**config.mk**
```make
export PLATFORM = asap7
export DESIGN_NAME = morse_keyer_engine
export DESIGN_NICKNAME = d
export VERILOG_FILES = /design/src/rtl/morse_pkg.sv /design/src/rtl/morse_sync_fifo.sv /design/src/rtl/morse_keyer_engine.sv
export SDC_FILE = /design/constraint.sdc
export NUM_CORES = 1
export LEC_CHECK = 0
export BUFFER_PORTS_ARGS = -buffer_cell BUFx4_ASAP7_75t_R
export CELL_PAD_IN_SITES_DETAIL_PLACEMENT = 0
export CELL_PAD_IN_SITES_GLOBAL_PLACEMENT = 1
export CORE_MARGIN = 1
export CORE_UTILIZATION = 43
export CORNER = WC
export DETAILED_ROUTE_END_ITERATION = 6
export GPL_TIMING_DRIVEN = 1
export PLACE_DENSITY_LB_ADDON = 0.1
export SYNTH_ARGS = -nofsm -noshare
export SYNTH_HDL_FRONTEND = slang
export SYNTH_SLANG_ARGS = --single-unit
```
**constraint.sdc**
```tcl
# times in ps, capacitances in fF
create_clock -name clk -period 1080 [get_ports clk]
set_clock_uncertainty 15 [all_clocks]
set_input_delay 54 -clock clk [delete_from_list [all_inputs] [get_ports clk]]
set_output_delay 54 -clock clk [all_outputs]
set_load 2 [all_outputs]
```
**src/rtl/morse_pkg.sv**
```systemverilog
// morse_pkg: scan-code constants, Morse timing units, FSM state type and the
// scan-code (set 2 make code) to Morse pattern lookup shared by the keyer.
package morse_pkg;

  localparam logic [7:0] SC_BREAK = 8'hF0;
  localparam logic [7:0] SC_EXT   = 8'hE0;
  localparam logic [7:0] SC_SPACE = 8'h29;

  localparam int DASH_UNITS = 3;
  localparam int LGAP_UNITS = 3;
  localparam int WGAP_UNITS = 4;

  // Symbols are left-aligned: first symbol in sym[4], 1 = dash.
  // A space is a valid entry with len 0.
  typedef struct packed {
    logic [2:0] len;
    logic [4:0] sym;
  } morse_pat_t;

  typedef struct packed {
    logic       valid;
    morse_pat_t pat;
  } morse_lut_t;

  typedef enum logic [2:0] {
    S_IDLE = 3'd0,
    S_LOAD = 3'd1,
    S_MARK = 3'd2,
    S_GAP  = 3'd3,
    S_LGAP = 3'd4,
    S_WGAP = 3'd5
  } morse_state_t;

  function automatic morse_lut_t mk(input logic [2:0] len, input logic [4:0] sym);
    return {1'b1, len, sym};
  endfunction

  function automatic morse_lut_t scan_to_morse(input logic [7:0] code);
    morse_lut_t r;
    r = '0;
    case (code)
      8'h1C: r = mk(3'd2, 5'b01000); // A .-
      8'h32: r = mk(3'd4, 5'b10000); // B -...
      8'h21: r = mk(3'd4, 5'b10100); // C -.-.
      8'h23: r = mk(3'd3, 5'b10000); // D -..
      8'h24: r = mk(3'd1, 5'b00000); // E .
      8'h2B: r = mk(3'd4, 5'b00100); // F ..-.
      8'h34: r = mk(3'd3, 5'b11000); // G --.
      8'h33: r = mk(3'd4, 5'b00000); // H ....
      8'h43: r = mk(3'd2, 5'b00000); // I ..
      8'h3B: r = mk(3'd4, 5'b01110); // J .---
      8'h42: r = mk(3'd3, 5'b10100); // K -.-
      8'h4B: r = mk(3'd4, 5'b01000); // L .-..
      8'h3A: r = mk(3'd2, 5'b11000); // M --
      8'h31: r = mk(3'd2, 5'b10000); // N -.
      8'h44: r = mk(3'd3, 5'b11100); // O ---
      8'h4D: r = mk(3'd4, 5'b01100); // P .--.
      8'h15: r = mk(3'd4, 5'b11010); // Q --.-
      8'h2D: r = mk(3'd3, 5'b01000); // R .-.
      8'h1B: r = mk(3'd3, 5'b00000); // S ...
      8'h2C: r = mk(3'd1, 5'b10000); // T -
      8'h3C: r = mk(3'd3, 5'b00100); // U ..-
      8'h2A: r = mk(3'd4, 5'b00010); // V ...-
      8'h1D: r = mk(3'd3, 5'b01100); // W .--
      8'h22: r = mk(3'd4, 5'b10010); // X -..-
      8'h35: r = mk(3'd4, 5'b10110); // Y -.--
      8'h1A: r = mk(3'd4, 5'b11000); // Z --..
      8'h45: r = mk(3'd5, 5'b11111); // 0
      8'h16: r = mk(3'd5, 5'b01111); // 1
      8'h1E: r = mk(3'd5, 5'b00111); // 2
      8'h26: r = mk(3'd5, 5'b00011); // 3
      8'h25: r = mk(3'd5, 5'b00001); // 4
      8'h2E: r = mk(3'd5, 5'b00000); // 5
      8'h36: r = mk(3'd5, 5'b10000); // 6
      8'h3D: r = mk(3'd5, 5'b11000); // 7
      8'h3E: r = mk(3'd5, 5'b11100); // 8
      8'h46: r = mk(3'd5, 5'b11110); // 9
      8'h29: r = mk(3'd0, 5'b00000); // word space
      default: r = '0;
    endcase
    return r;
  endfunction

  function automatic logic scan_valid(input logic [7:0] code);
    morse_lut_t r;
    r = scan_to_morse(code);
    return r.valid;
  endfunction

endpackage

```
**src/rtl/morse_sync_fifo.sv**
```systemverilog
// morse_sync_fifo: single-clock FIFO with registered read data. A pop loads
// the head entry into o_dout, so the word is usable the cycle after the pop.
// Pushes while full are ignored (the caller reports the drop).
module morse_sync_fifo #(
  parameter int WIDTH = 8,
  parameter int DEPTH = 16
)(
  input  logic                         clk,
  input  logic                         rst,
  input  logic                         i_push,
  input  logic [WIDTH-1:0]             i_din,
  input  logic                         i_pop,
  output logic [WIDTH-1:0]             o_dout,
  output logic                         o_full,
  output logic                         o_empty,
  output logic [$clog2(DEPTH+1)-1:0]   o_count
);

  localparam int AW = $clog2(DEPTH);
  localparam int CW = $clog2(DEPTH+1);

  logic [WIDTH-1:0] r_mem [DEPTH];
  logic [AW-1:0]    r_wr_ptr, r_rd_ptr;
  logic [CW-1:0]    r_count;
  logic [WIDTH-1:0] r_dout;
  logic             w_wr, w_rd;

  assign o_full  = (r_count == CW'(DEPTH));
  assign o_empty = (r_count == '0);
  assign w_wr    = i_push & ~o_full;
  assign w_rd    = i_pop & ~o_empty;
  assign o_dout  = r_dout;
  assign o_count = r_count;

  // Storage array; contents are don't-care until written.
  always_ff @(posedge clk) begin
    if (w_wr) r_mem[r_wr_ptr] <= i_din;
  end

  // Pointers, occupancy and registered read port.
  always_ff @(posedge clk) begin
    if (rst) begin
      r_wr_ptr <= '0;
      r_rd_ptr <= '0;
      r_count  <= '0;
      r_dout   <= '0;
    end else begin
      if (w_wr) r_wr_ptr <= r_wr_ptr + 1'b1;
      if (w_rd) begin
        r_dout   <= r_mem[r_rd_ptr];
        r_rd_ptr <= r_rd_ptr + 1'b1;
      end
      case ({w_wr, w_rd})
        2'b10:   r_count <= r_count + 1'b1;
        2'b01:   r_count <= r_count - 1'b1;
        default: r_count <= r_count;
      endcase
    end
  end

endmodule

```
**src/rtl/morse_keyer_engine.sv**
```systemverilog
// morse_keyer_engine: filters PS/2 set-2 make codes, buffers them and keys
// ITU Morse timing on morse_code_out. Optional sidetone on tone_out is built
// only when MORSE_SIDETONE_EN is defined; otherwise tone_out is tied 0.
module morse_keyer_engine
  import morse_pkg::*;
#(
  parameter int CLK_PER_UNIT = 10_000_000,
  parameter int FIFO_DEPTH   = 16,
  parameter int TONE_DIV     = 5_000
)(
  input  logic                              clk,
  input  logic                              rst,
  input  logic [7:0]                        ps2_received_data,
  input  logic                              ps2_received_data_strb,
  output logic                              morse_code_out,
  output logic                              busy,
  output logic [$clog2(FIFO_DEPTH+1)-1:0]   fifo_count,
  output logic                              overflow,
  output logic                              tone_out
);

  localparam int CW = $clog2(FIFO_DEPTH+1);
  // Sized for the longest element (word gap) so the counter never wraps.
  localparam int CNT_W = $clog2(WGAP_UNITS*CLK_PER_UNIT);
  localparam logic [CNT_W-1:0] T_DOT  = CNT_W'(CLK_PER_UNIT-1);
  localparam logic [CNT_W-1:0] T_DASH = CNT_W'(DASH_UNITS*CLK_PER_UNIT-1);
  localparam logic [CNT_W-1:0] T_LGAP = CNT_W'(LGAP_UNITS*CLK_PER_UNIT-1);
  localparam logic [CNT_W-1:0] T_WGAP = CNT_W'(WGAP_UNITS*CLK_PER_UNIT-1);

  if (CLK_PER_UNIT < 2 || FIFO_DEPTH < 2 ||
      (FIFO_DEPTH & (FIFO_DEPTH-1)) != 0 || TONE_DIV < 1) begin : g_param_check
    $error("morse_keyer_engine: illegal parameter set");
  end

  logic            r_brk, r_ext, r_ovf, r_key;
  morse_state_t    r_state, w_nstate;
  logic [CNT_W-1:0] r_cnt, w_target;
  logic            w_done;
  logic [4:0]      r_sym;
  logic [2:0]      r_len;
  logic            w_push, w_pop, w_full, w_empty;
  logic [7:0]      w_dout;
  logic [CW-1:0]   w_count;
  morse_lut_t      w_load_lut;

  // Prefix bytes arm a one-shot discard of the following byte.
  assign w_push = ps2_received_data_strb & ~r_brk & ~r_ext &
                  scan_valid(ps2_received_data);

  morse_sync_fifo #(
    .WIDTH (8),
    .DEPTH (FIFO_DEPTH)
  ) u_fifo (
    .clk     (clk),
    .rst     (rst),
    .i_push  (w_push),
    .i_din   (ps2_received_data),
    .i_pop   (w_pop),
    .o_dout  (w_dout),
    .o_full  (w_full),
    .o_empty (w_empty),
    .o_count (w_count)
  );

  assign w_load_lut = scan_to_morse(w_dout);

  // Break/extend prefix tracking and the overflow pulse.
  always_ff @(posedge clk) begin
    if (rst) begin
      r_brk <= 1'b0;
      r_ext <= 1'b0;
      r_ovf <= 1'b0;
    end else begin
      r_ovf <= w_push & w_full;
      if (ps2_received_data_strb) begin
        if (r_brk | r_ext) begin
          r_brk <= 1'b0;
          r_ext <= 1'b0;
        end else if (ps2_received_data == SC_BREAK) begin
          r_brk <= 1'b1;
        end else if (ps2_received_data == SC_EXT) begin
          r_ext <= 1'b1;
        end
      end
    end
  end

  // Terminal count for the element currently being timed.
  always_comb begin
    w_target = T_DOT;
    case (r_state)
      S_MARK:  w_target = r_sym[4] ? T_DASH : T_DOT;
      S_LGAP:  w_target = T_LGAP;
      S_WGAP:  w_target = T_WGAP;
      default: w_target = T_DOT;
    endcase
  end

  assign w_done = (r_cnt == w_target);

  // State register.
  always_ff @(posedge clk) begin
    if (rst) r_state <= S_IDLE;
    else     r_state <= w_nstate;
  end

  // Next-state and FIFO pop decision.
  always_comb begin
    w_nstate = r_state;
    w_pop    = 1'b0;
    case (r_state)
      S_IDLE: begin
        if (!w_empty) begin
          w_pop    = 1'b1;
          w_nstate = S_LOAD;
        end
      end
      S_LOAD: begin
        if (!w_load_lut.valid)         w_nstate = S_IDLE;
        else if (w_dout == SC_SPACE)   w_nstate = S_WGAP;
        else                           w_nstate = S_MARK;
      end
      S_MARK: if (w_done) w_nstate = (r_len == 3'd1) ? S_LGAP : S_GAP;
      S_GAP:  if (w_done) w_nstate = S_MARK;
      S_LGAP: if (w_done) w_nstate = S_IDLE;
      S_WGAP: if (w_done) w_nstate = S_IDLE;
      default: w_nstate = S_IDLE;
    endcase
  end

  // Unit counter, symbol shifter and registered key output.
  always_ff @(posedge clk) begin
    if (rst) begin
      r_cnt <= '0;
      r_sym <= '0;
      r_len <= '0;
      r_key <= 1'b0;
    end else begin
      r_key <= (w_nstate == S_MARK);
      if (w_nstate != r_state || r_state == S_IDLE) r_cnt <= '0;
      else                                          r_cnt <= r_cnt + 1'b1;
      if (r_state == S_LOAD) begin
        r_sym <= w_load_lut.pat.sym;
        r_len <= w_load_lut.pat.len;
      end else if (r_state == S_MARK && w_done) begin
        r_sym <= {r_sym[3:0], 1'b0};
        r_len <= r_len - 1'b1;
      end
    end
  end

  assign morse_code_out = r_key;
  assign busy           = (r_state != S_IDLE);
  assign fifo_count     = w_count;
  assign overflow       = r_ovf;

`ifdef MORSE_SIDETONE_EN
  localparam int TW = $clog2(TONE_DIV+1);
  logic [TW-1:0] r_tdiv;
  logic          r_tone;

  // Square wave while keyed; divider held in reset whenever the key is up.
  always_ff @(posedge clk) begin
    if (rst || !r_key) begin
      r_tdiv <= '0;
      r_tone <= 1'b0;
    end else if (r_tdiv == TW'(TONE_DIV-1)) begin
      r_tdiv <= '0;
      r_tone <= ~r_tone;
    end else begin
      r_tdiv <= r_tdiv + 1'b1;
    end
  end

  assign tone_out = r_tone & r_key;
`else
  assign tone_out = 1'b0;
`endif

endmodule

```
After elaboration in Yosys (flattened, before gate mapping)
Memories as Yosys holds them, arrays and structs flattened. A register that Yosys moved wholly into a read port is not among the register bits.
Index checks and enable logic that the tools add are counted.
Widths: inputs -> output; s select.

word-level totals
  flip-flop bits (word level) = 54
  bits in writable memories = 128
  ROM bits = 2,304
  bits of input ports = 11
  output and inout port bits = 9
  word-level logic and storage cells = 86
  memories kept = 3

memories
  name             words  bits a word  read ports  clocked after memory_dff  wr ports  RTL line               RTL
  (no name shown)  128    9            1           0                         0         morse_pkg.sv:41        case (code)
  (no name shown)  128    9            1           0                         0         morse_pkg.sv:41
  u_fifo.r_mem     16     8            1           1                         1         morse_sync_fifo.sv:22  logic [WIDTH-1:0] r_mem [DEPTH];

cells by class
  $add $sub $neg = 6
  eq/ne operators = 16
  mux-type cells = 26
  bitwise gates (word level) = 11
  reduce and logical (&&, ||, !) cells = 13

operators by type and width
  operator               number
  $pmux 26 s3            1
  $mux 3                 9
  $add 26x1->26 const B  1
  $eq 26x26->1           1
  $mux 25                1
  $mux 9                 2
  $eq 8x8->1 const B     2
  $pmux 3 s5             1
  $mux 5                 2
  $pmux 5 s2             1
  $eq 3x2->1 const B     3
  $mux 1                 9
  $add 4x1->4 const B    2
  $eq 8x6->1 const B     1
  $reduce_bool 2->1      4
  $and 1x1->1            6
  $eq 3x1->1 const B     2
  $eq 3x3->1 const B     2
  $add 5x1->5 const B    1
  $eq 5x5->1 const B     1
  $logic_not 5->1        1
  $sub 5x1->5 const B    1
  $not 1->1              4
  $reduce_or 2->1        2
  12 further kinds       12

Logic depth before layout (Yosys ltp)
Gate-level depths: netlist (run 1).

  word-level depth = 8
  depth in mapped cells = 12
  mapped depth without buffers = 10

By module
Synthesis (run 1) repeated with hierarchy kept, for this count alone.

unflattened totals
  cells, all modules = 1,218
  area, all modules = 152.113 um^2

modules (own cells, without submodules)
  module              instances  cells each  area an instance (um^2)  sequential area each (um^2)
  morse_sync_fifo     1          810         104.932                  43.448
  morse_keyer_engine  1          408         47.181                   11.956

Least setup slack after synthesis (run 1)
OpenSTA, ideal clock, no wires.

  path kind = register -> register
  start = reg r_cnt[0]
  end = reg r_cnt[25]
  library setup time = 29.4 ps
  data arrival time = 564.7 ps
  required time = 1,035.6 ps
  path slack = 470.8 ps
  cell stages (with the launch flop) = 9
  buffers on the path = 1
  clock period less this slack = 609.2 ps
  path through = DFFHQNx1 > OR5x1 > BUFx3 > OR5x2 > OR3x1 > OR3x1 > OR3x1 > XOR2x2 > AND3x1

between the ends
  cells in the longest elaborated chain, start to end = 6
  elaborated cells on any way between the ends = 9
  those cells by class = add/sub (1); eq/ne (2); mux (4); reduce/logical (2)

ends and longest elaborated chain
  item                              RTL line                   RTL
  start: declaration                morse_keyer_engine.sv:37   logic [CNT_W-1:0] r_cnt, w_target;
  start signal: assignment          morse_keyer_engine.sv:141  else r_cnt <= r_cnt + 1'b1;
  $eq 26x26->1                      morse_keyer_engine.sv:99   assign w_done = (r_cnt == w_target);
  $mux 3 (on tied branches)         --
  $pmux 3 s5                        morse_keyer_engine.sv:111  case (r_state)
  $ne 3x3->1                        morse_keyer_engine.sv:140  if (w_nstate != r_state || r_state == S_IDLE) r_cnt <= '0;
  $logic_or 1x1->1                  morse_keyer_engine.sv:140
  $reduce_or 2->1 (no source line)  --

Parallel ways exist; a longest one is shown, timed or not.
A chain may end at the register's enable or synchronous reset.

Worst setup path after layout (run 1)
  start = reg r_ext
  end = reg u_fifo.r_count[4] (netlist: u_fifo.o_count[4])

between the ends
  cells in the longest elaborated chain, start to end = 6
  elaborated cells on any way between the ends = 8
  those cells by class = eq/ne (2); mux (1); bitwise (4); reduce/logical (1)

ends and longest elaborated chain
  item                                             RTL line                  RTL
  start: declaration                               morse_keyer_engine.sv:35  logic r_brk, r_ext, r_ovf, r_key;
  start signal: assignment                         morse_keyer_engine.sv:71  r_ext <= 1'b0;
  start signal: assignment                         morse_keyer_engine.sv:78  r_ext <= 1'b0;
  start signal: assignment                         morse_keyer_engine.sv:82  r_ext <= 1'b1;
  $not 1->1 (*)                                    morse_keyer_engine.sv:47  assign w_push = ps2_received_data_strb & ~r_brk & ~r_ext &
  $and 1x1->1 (*) (2 in series)                    morse_keyer_engine.sv:47
  $and 1x1->1 (*)                                  morse_sync_fifo.sv:30     assign w_wr = i_push & ~o_full;
  $eq 2x1->1 or $eq 2x2->1 (tied branches)         morse_sync_fifo.sv:53     case ({w_wr, w_rd})
  $pmux 5 s2 or $reduce_bool 2->1 (tied branches)  --
  end signal: assignment                           morse_sync_fifo.sv:54     2'b10: r_count <= r_count + 1'b1;
  end signal: assignment                           morse_sync_fifo.sv:55     2'b01: r_count <= r_count - 1'b1;
  end signal: assignment                           morse_sync_fifo.sv:56     default: r_count <= r_count;
  end: declaration                                 morse_sync_fifo.sv:24     logic [CW-1:0] r_count;

Every way passes the cells marked *; elsewhere a longest branch is shown, timed or not.

==> flow_summary.yaml, run 1 <==
cells_and_area:
  most-common-layout-cells: "DFFHQNx1 (189), NAND2x1 (188), INVx1 (123), OA21x2 (100), OA211x2 (81)"
  areaGrowthSynthToFinish_pct: 3.90
  nets: 1182
  fill_cells: 1755
  drive_above_1_share: 0.302
  stdcell_count: 1319
  layout_commonest_cell: "DFFHQNx1"
  n_antenna_cell: 0
worst_hold_path:
  hold_start: "rst"
  hold_class: "in -> reg"
  holdPathStages: 5
critical_path:
  start_kind: "flop"
  cp_max_fo: 20
  reg2reg_from: "r_ext"
  crit_slowest_cell: "OR3x1"
  r2r_cells: 10
  cp_top_family: "simple AND/OR/NAND/NOR gates"
  arrival_ps: 781
  r2r_end: "u_fifo.o_count[4]"
  path_depth: 10
  critical_path_class: "reg -> reg"
  end_kind: "flop"
  rrSetupSlack_ps: 386
  crit_path_start: "r_ext"
  timing.critical_path.buf_inv: 2
  crit_required_ps: 1167
  endpoint: "u_fifo.o_count[4]"
  slowest_delay_ps: 113
  path_cells: "INVx1 -> OR5x1 -> AO221x1 -> OR3x1 -> AND2x2 -> FAx1 -> INVx1 -> OR5x1 -> AND3x1 -> NOR3x1"
synthesis:
  synthFlopType: "DFFHQNx1"
  syn_area_um2: 150
  syn_nets: 1234
  synth_cells: 1222
  synth-async-reset-ratio: 0
  yosysWarnings: 1
  synth-seq-cells: 190
  yosysSeqAreaShare: 0.369
  ys_types: 45
  avgSynthCellArea_um2: 0.123
placed_design:
  dp_cells: 1272
  portBuffers: 18
  place_congestion: 0.561
  hpwl_um: 1970
clock_tree:
  cts_max_level: 4
  cts_resized: 0
  tritoncts.num_buffers: 17
  clockBufferDepth: 2
  cts_tree: "built"
  insertion_delay_ps: 131
  cts_root_buf: "BUFx4"
  clk_pin_slew_ps: 28
  clock-sinks: 190
global_route:
  grt_max_degree: 83
  grt_pass1_vias: 8864
  overflow: 0
  grt_pass1_wl_um: 4850
  grt_use_total: 0.0895
floorplanning:
  core_um2: 342
  core.rowCount: 68
  die_area_um2: 427
  fp.dieW_um: 20.7
  initial_core_util: 0.438
  die_h_um: 20.7
  io_pins: 20
sta:
  max_clock_freq_mhz: 1440
  finalCritPeriodShare: 0.643
  finalHoldViolations: 0
  setup_violations: 0
  slew_viol_final: 0
  rsz0062_at_grt: "false"
  worstMarginPinSlew_ps: 260
  fin_crit_ps: 694
  fin_tns_setup_ps: 0
  relSlewSlack: 0.187
routing:
  drc: 0
  drt_iter0_drc: 261
  first_pass_iters: 4
  wl_m3_um: 1450
  vias: 10300
  drtAntennaViolNets: 0
  routedWlPerCell_um: 2.42
  wl_m2_um: 1530
  wl_m4_um: 177
  wirelength_um: 3190
  vias_per_cell: 7.81
pwr:
  finalPower_mw: 0.597
  peakVddDrop_v: 0.00154
  leakage_nw: 1930
  pwr_density_cell_nw_per_um2: 3830
run:
  drv_cap: 0
status:
  status: "finished clean"
## per-layer routing
metal	vias up	global-route usage	part of all wire
M1	4050	-	-
M2	5846	0.242	0.48
M3	379	0.163	0.45
M4	22	0.0203	0.055
M5	0	0.0126	0.0091
M6	0	0	0
M7	-	0	0
## tightest hold or removal path: stages
cell and delay (ps):
BUFx2 19, BUFx2 23, BUFx4 37, OR4x1 27
INVx1 12
## area by class of cell
class	instances	area, um^2	area share
tie	1	0.0437	0.000281
sequential	190	55.4	0.356
inverter	125	5.50	0.0353
clock buffer	20	4.45	0.0285
multi-input combinational	792	79.9	0.513
tap	136	3.97	0.0255
clock inverter	12	2.74	0.0176
timing repair buffer	43	3.73	0.0240
## timing repair
action,CTS,global route
setup endpoints to repair,0,0
setup buffers,0,0
hold endpoints to repair,100,0
hold buffers,15,0
## Yosys cell counts (2+ instances only)
cell type	instances	area [um^2]
OA21x2	100	10.2
BUFx12f	2	0.525
AND4x2	14	1.63
AND2x2	43	3.76
OR5x1	10	1.17
AND5x1	3	0.350
OR4x1	26	2.65
INVx1	124	5.42
AOI211x1	4	0.700
DFFHQNx1	190	55.4
OA31x2	3	0.656
OR2x2	10	0.875
AND3x1	50	4.37
AOI21x1	7	0.816
AND4x1	12	1.22
XNOR2x2	12	1.92
OR5x2	2	0.262
AO221x1	6	0.875
AO21x1	53	4.64
NOR2x1	40	3.50
XOR2x2	6	0.962
OA211x2	81	9.45
OR3x1	70	6.12
NOR3x1	5	0.802
AO32x1	10	1.17
AOI221x1	7	1.43
AO22x1	5	0.656
MAJx2	2	0.262
BUFx3	22	1.92
BUFx2	89	6.49
NAND2x1	188	16.4
OAI21x1	13	1.52
## per-stage QoR
| step | area (um^2) | util | setup slack [ps] | hold slack, ps |
|---|---|---|---|---|
| 2_1_floorplan | 150 | - | 471 | 49.1 |
| 3_3_place_gp | 148 | 0.431 | 344 | 74.8 |
| 3_5_place_dp | 148 | 0.431 | 336 | 74.5 |
| 4_1_cts | 156 | 0.455 | 392 | 1.88 |
| 5_1_grt | 156 | 0.455 | 366 | 1.79 |
| 6_report | 156 | 0.455 | 386 | 7.19 |
## power breakdown
group	switching, mW	internal [mW]
Combinational	0.119	0.117
Clock	0.0681	0.0749
Sequential	0.0237	0.193
## logic make-up after synthesis
logic type,after synthesis,synth area share
and+or+nand+nor,477,0.291
DFF,190,0.369
xor gates and xnor gates,18,0.0193
other,1,0.000292
buffers and inverters,239,0.0971
AOI/OAI and AO/OA,294,0.220
adders and majority gates,3,0.00311
## sequential cells by signal, indices dropped and copies added (netlist names), 4 cells and up
signal,count
r_cnt,26
r_sym,5
u_fifo.o_count,5
u_fifo.o_dout,8
u_fifo.r_mem,128
u_fifo.r_rd_ptr,4
u_fifo.r_wr_ptr,4
## worst min path at each step
stage	endpoint	slack, ps
global route	u_fifo.r_mem[11][2]	2
finish	overflow	7
detailed placement	r_sym[2]	74
CTS	u_fifo.r_mem[11][1]	2
floorplan	overflow	49
global placement	r_sym[2]	75
No activity file was read; power rests on OpenSTA's default activity.
==> inputs of run 2 (changes only) <==
- ABC_AREA: not set -> 1
- clock period: 1080 -> 580 ps (I/O delays scaled with it)
==> run 2 against run 1 <==
Register-to-register slack worse by 370 ps. Non-clock buffer count increased by 71. Flip-flop and latch count is the same. Critical path type unchanged. Highest routed layer unchanged.
==> flow_summary.yaml, run 2 <==
status:
  status: "finished clean"
global_route:
  overflow: 0
  grt_pass1_wl_um: 4980
  grt_max_degree: 34
  grt_pass1_vias: 9152
  grt_use_total: 0.0918
cells_and_area:
  multi_input_area_um2: 85.2
  areaGrowthSynthToFinish_pct: 8.34
  n_antenna_cell: 0
  layout_commonest_cell: "AO21x1"
  fill_cells: 1772
  stdcell_count: 1405
  most-common-layout-cells: "AO21x1 (205), DFFHQNx1 (189), NOR2x1 (175), INVx1 (92), BUFx2 (85)"
  drive_above_1_share: 0.282
  final-seq-area_um2: 55.4
  nets: 1267
  final_area_um2: 166
  largest-register: "u_fifo.r_mem"
  largest_register_ffs: 128
  fin_util: 0.473
sta:
  finalCritPeriodShare: 0.980
  slew_viol_final: 0
  relSlewSlack: 0.329
  rsz0062_at_grt: "true"
  fin_tns_setup_ps: 0
  finalHoldViolations: 0
  worstMarginPinSlew_ps: 215
  fin_crit_ps: 569
  setup_violations: 0
  setup_ws_ps: 11.4
  holdWs_ps: 7.24
  max_clock_freq_mhz: 1760
floorplanning:
  fp.dieW_um: 20.9
  die_area_um2: 435
  io_pins: 20
  die_h_um: 20.9
  core_um2: 350
  initial_core_util: 0.437
  core.rowCount: 69
routing:
  routedWlPerCell_um: 2.30
  drt_iter0_drc: 134
  vias: 10200
  drtAntennaViolNets: 0
  wirelength_um: 3230
  drc: 0
  first_pass_iters: 3
  vias_per_cell: 7.25
clock_tree:
  tritoncts.num_buffers: 17
  clk_pin_slew_ps: 26
  cts_root_buf: "BUFx4"
  insertion_delay_ps: 131
  cts_tree: "built"
  cts_max_level: 4
  clock-sinks: 190
  clockBufferDepth: 2
critical_path:
  arrival_ps: 659
  r2r_cells: 13
  reg2reg_from: "r_state[1]"
  r2r_end: "r_cnt[11]"
  crit_path_start: "r_state[1]"
  start_kind: "flop"
  endpoint: "r_cnt[11]"
  rrSetupSlack_ps: 11
  end_kind: "flop"
  critical_path_class: "reg -> reg"
  cp_max_fo: 14
  crit_required_ps: 671
synthesis:
  ys_types: 49
  avgSynthCellArea_um2: 0.128
  synthXorXnorAreaFrac: 0.0252
  synth_comb_area_leader: "simple AND/OR/NAND/NOR gates"
  yosysSeqAreaShare: 0.362
  yosysMostFrequentCell: "AO21x1"
  synth_top_area_frac: 0.362
  yosys.area.top_type: "DFFHQNx1"
  yosysWarnings: 1
  synthTopCellsByCount: "AO21x1 (205), DFFHQNx1 (190), NOR2x1 (176)"
  synth-compound-area-share: 0.262
  syn_nets: 1208
  synth-async-reset-ratio: 0
  synthSimpleGateAreaFrac: 0.268
  syn_area_um2: 153
  synthAdderAreaFrac: 0.00133
  synth-seq-cells: 190
  synthFlopType: "DFFHQNx1"
  synthTopCellsByArea: "DFFHQNx1 (36%), AO21x1 (12%), NOR2x1 (10%), OA21x2 (4.3%), NOR2x2 (3.7%)"
  synth_cells: 1196
pwr:
  pwr_density_cell_nw_per_um2: 7010
  p_sw_mw: 0.419
  p_sw_frac: 0.361
  p_comb_frac: 0.440
  peakVddDrop_v: 0.00271
  clkPwrFrac: 0.222
  p_seq_frac: 0.338
  leakage_nw: 2090
  p_int_mw: 0.741
  finalPower_mw: 1.16
placed_design:
  portBuffers: 18
  post-place-ws_ps: 5.11
  dp_cells: 1343
  place_congestion: 0.544
  placed_area_um2: 157
  hpwl_um: 2270
worst_hold_path:
  hold_class: "in -> reg"
run:
  drv_cap: 0
run 2: cell types whose count changed after synthesis, moves of 31 or more:
cell and change:
NAND2x1 -124, OA211x2 -45, NOR2x2 +39, AO21x1 +152
INVx1 -31, NOR2x1 +136, AND2x2 -35, OR3x1 -39
OA21x2 -35, BUFx2 -44
run 2: timing repair:
item / CTS / global route
setup buffers: 0 / 4
resized for setup: 0 / 3
setup endpoints to repair: 0 / 27
hold buffers: 27 / 0
hold endpoints to repair: 115 / 0
run 2: kinds of logic after synthesis:
group | count (synthesis)
compound gates | 394
xor+xnor | 24
fa+ha+maj | 1
buf+inv | 180
flops | 190
other cells | 1
simple gates | 406
run 2: power by group through the flow:
| stage | registers, mW | logic (mW) | clock network [mW] |
|---|---|---|---|
| 2_1_floorplan | 0.399 | 0.443 | 0 |
| 6_report | 0.393 | 0.511 | 0.258 |
| 3_5_place_dp | 0.405 | 0.506 | 0 |
| 4_1_cts | 0.394 | 0.509 | 0.262 |
| 3_3_place_gp | 0.405 | 0.508 | 0 |
| 5_1_grt | 0.395 | 0.538 | 0.271 |
run 2: cell type report:
class | count | share of cell area
inverters | 106 | 0.0313
clock buffers | 24 | 0.0289
well taps | 138 | 0.0243
multi-input cells | 825 | 0.514
clock inverters | 7 | 0.00827
flip-flops and latches | 190 | 0.334
repair buffers | 114 | 0.0583
tie cells | 1 | 0.000264
run 2: worst min path at each step:
stage / startpoint / end / slack (ps) / depth (start not counted)
finish: ps2_received_data[4] / u_fifo.r_mem[4][4] / 7 / 5
detailed placement: u_fifo.r_mem[9][7] / u_fifo.r_mem[9][7] / 64 / 1
global placement: u_fifo.r_mem[9][7] / u_fifo.r_mem[9][7] / 64 / 1
CTS: ps2_received_data[4] / u_fifo.r_mem[4][4] / 0.09 / 5
floorplan: ps2_received_data[5] / u_fifo.r_mem[0][5] / 27 / 1
global route: ps2_received_data[4] / u_fifo.r_mem[4][4] / 0.8 / 5
run 2: critical path, cell delays in order (launching register included):
cell	delay (ps)
DFFHQNx1	109
BUFx6f	48
NAND2x2	28
NOR2x2	33
NAND2x2	29
AOI21x1	22
NAND2x1	26
NOR3x1	37
AOI21x1	32
NOR3x1	27
NOR3x1	25
OAI21x1	30
BUFx10	57
NOR2x2	18
run 2: metal layers:
layer	track usage	vias up	routed length [um]
M1	-	4103	-
M3	0.198	322	1680
M5	0.0170	0	34
M6	0	0	0
M7	0	-	0
M2	0.211	5738	1370
M4	0.0161	21	140
==> inputs of run 3 (changes only) <==
- BUFFER_PORTS_ARGS: -buffer_cell BUFx4_ASAP7_75t_R -> not set
- DONT_BUFFER_PORTS: not set -> 1
==> run 3 against run 2 <==
Final area is 1.8% higher. Critical path depth is 2 higher. Non-clock buffer count is 29 higher. Sequential power hardly changed. Critical endpoint unchanged. Largest cell class unchanged. Highest routed layer unchanged.
==> flow_summary.yaml, run 3 (synthesized netlist as in run 2, its figures left out) <==
status:
  status: "finished clean"
sta:
  slew_viol_final: 0
  worstMarginPinSlew_ps: 219
  setup_ws_ps: 5.00
  finalHoldViolations: 0
  relSlewSlack: 0.315
  max_clock_freq_mhz: 1740
  fin_crit_ps: 575
  rsz0062_at_grt: "true"
  setup_violations: 0
  holdWs_ps: 7.16
  finalCritPeriodShare: 0.991
run:
  drv_cap: 0
critical_path:
  slowest_delay_ps: 120
  timing.critical_path.buf_inv: 3
  start_kind: "flop"
  arrival_ps: 667
  path_cells: "INVx5 -> NAND2x2 -> NAND2x2 -> NAND2x2 -> NOR2x2 -> NAND2x1 -> AOI21x1 -> OAI21x1 -> NOR2x2 -> INVx2 -> OAI21x1 -> NOR3x1 -> OAI21x1 -> BUFx10 -> NOR2x2"
  crit_required_ps: 672
  crit_slowest_cell: "DFFHQNx1"
  critical_path_class: "reg -> reg"
  rrSetupSlack_ps: 5
  end_kind: "flop"
  cp_top_family: "simple AND/OR/NAND/NOR gates"
  cp_max_fo: 8
global_route:
  grt_pass1_wl_um: 5000
  grt_pass1_vias: 9266
  grt_use_total: 0.0922
  grt_max_degree: 34
  overflow: 0
floorplanning:
  initial_core_util: 0.437
  core.rowCount: 69
  io_pins: 20
  fp.dieW_um: 20.9
  die_h_um: 20.9
  core_um2: 350
  die_area_um2: 435
placed_design:
  dp_cells: 1322
  portBuffers: 0
  hpwl_um: 2170
  post-place-ws_ps: -4.20
  place_congestion: 0.549
routing:
  vias: 10200
  drt_iter0_drc: 168
  wirelength_um: 3270
  wl_m2_um: 1410
  first_pass_iters: 4
  drc: 0
  routedWlPerCell_um: 2.28
  vias_per_cell: 7.11
  wl_m4_um: 152
  wl_m3_um: 1680
  drtAntennaViolNets: 0
cells_and_area:
  largest-register: "u_fifo.r_mem"
  areaGrowthSynthToFinish_pct: 10.2
  layout_commonest_cell: "AO21x1"
  nets: 1296
  n_antenna_cell: 0
  fill_cells: 1852
  most-common-layout-cells: "AO21x1 (204), DFFHQNx1 (189), NOR2x1 (175), BUFx2 (121), INVx1 (90)"
  largest_register_ffs: 128
  fin_util: 0.482
  stdcell_count: 1435
  drive_above_1_share: 0.301
pwr:
  peakVddDrop_v: 0.00223
  pwr_density_cell_nw_per_um2: 6990
  leakage_nw: 2130
clock_tree:
  clockBufferDepth: 2
  clk_pin_slew_ps: 31
  tritoncts.num_buffers: 17
  cts_root_buf: "BUFx4"
  clock-sinks: 190
  insertion_delay_ps: 133
  cts_max_level: 4
  cts_tree: "built"
worst_hold_path:
  hold_class: "in -> reg"
run 3: cell types whose count changed in the layout (fill, tap and decap cells not counted), sizes merged:
cell,before,now
CKINVDC,3,8
INV,110,109
BUF,138,164
run 3: layout make-up:
type	count	area [um^2]	area share
Timing Repair Buffer	143	11.5	0.0684
Sequential cell	190	55.4	0.329
Clock buffer	21	4.33	0.0257
Tie cell	1	0.0437	0.000259
Multi-Input combinational cell	825	85.2	0.505
Clock inverter	11	2.81	0.0167
Tap cell	138	4.02	0.0239
Inverter	106	5.22	0.0310
run 3: per-layer routing:
layer	share of wire	up-vias	GRT usage
M3	0.51	331	0.199
M5	0.0086	0	0.0143
M6	0	0	0
M7	0	-	0
M4	0.047	21	0.0181
M1	-	4162	-
M2	0.43	5696	0.214
run 3: path summary, 6_finish.rpt:
| kind | cells past startpoint | end | start |
|---|---|---|---|
| setup / recovery | 15 | r_cnt[11] | u_fifo.o_dout[0] |
| setup reg to reg | 15 | r_cnt[11] | u_fifo.o_dout[0] |
| hold / removal | 5 | u_fifo.r_mem[4][0] | ps2_received_data[0] |
| hold reg to reg | 1 | u_fifo.r_mem[4][7] | u_fifo.r_mem[4][7] |
run 3: repair_timing:
action / 4_1_cts / 5_1_grt
hold buffers: 56 / 0
endpoints found under the hold margin: 162 / 0
pin swaps: 2 / 18
gates cloned: 0 / 1
setup buffers: 0 / 24
setup endpoints to repair: 24 / 28
resized for setup: 4 / 7
run 3: where the power goes:
part	internal (mW)	switching (mW)	leakage, nW
Combinational	0.242	0.281	1440
Sequential	0.365	0.0290	582
Clock	0.134	0.127	111
run 3: per-stage QoR:
| stage | setup TNS, ps | total power [mW] | area [um^2] |
|---|---|---|---|
| CTS | 0 | 1.17 | 166 |
| global placement | -4.96 | 0.903 | 155 |
| global route | -293 | 1.22 | 169 |
| finish | 0 | 1.18 | 169 |
| floorplan | 0 | 0.842 | 153 |
| detailed placement | -17.5 | 0.902 | 155 |
run 3: worst reg2reg max path: cells and delay by family (launching register included):
family | cells | stage delay [ps]
flops | 1 | 119
simple gates | 8 | 202
compound gates | 4 | 113
buf+inv | 3 | 102
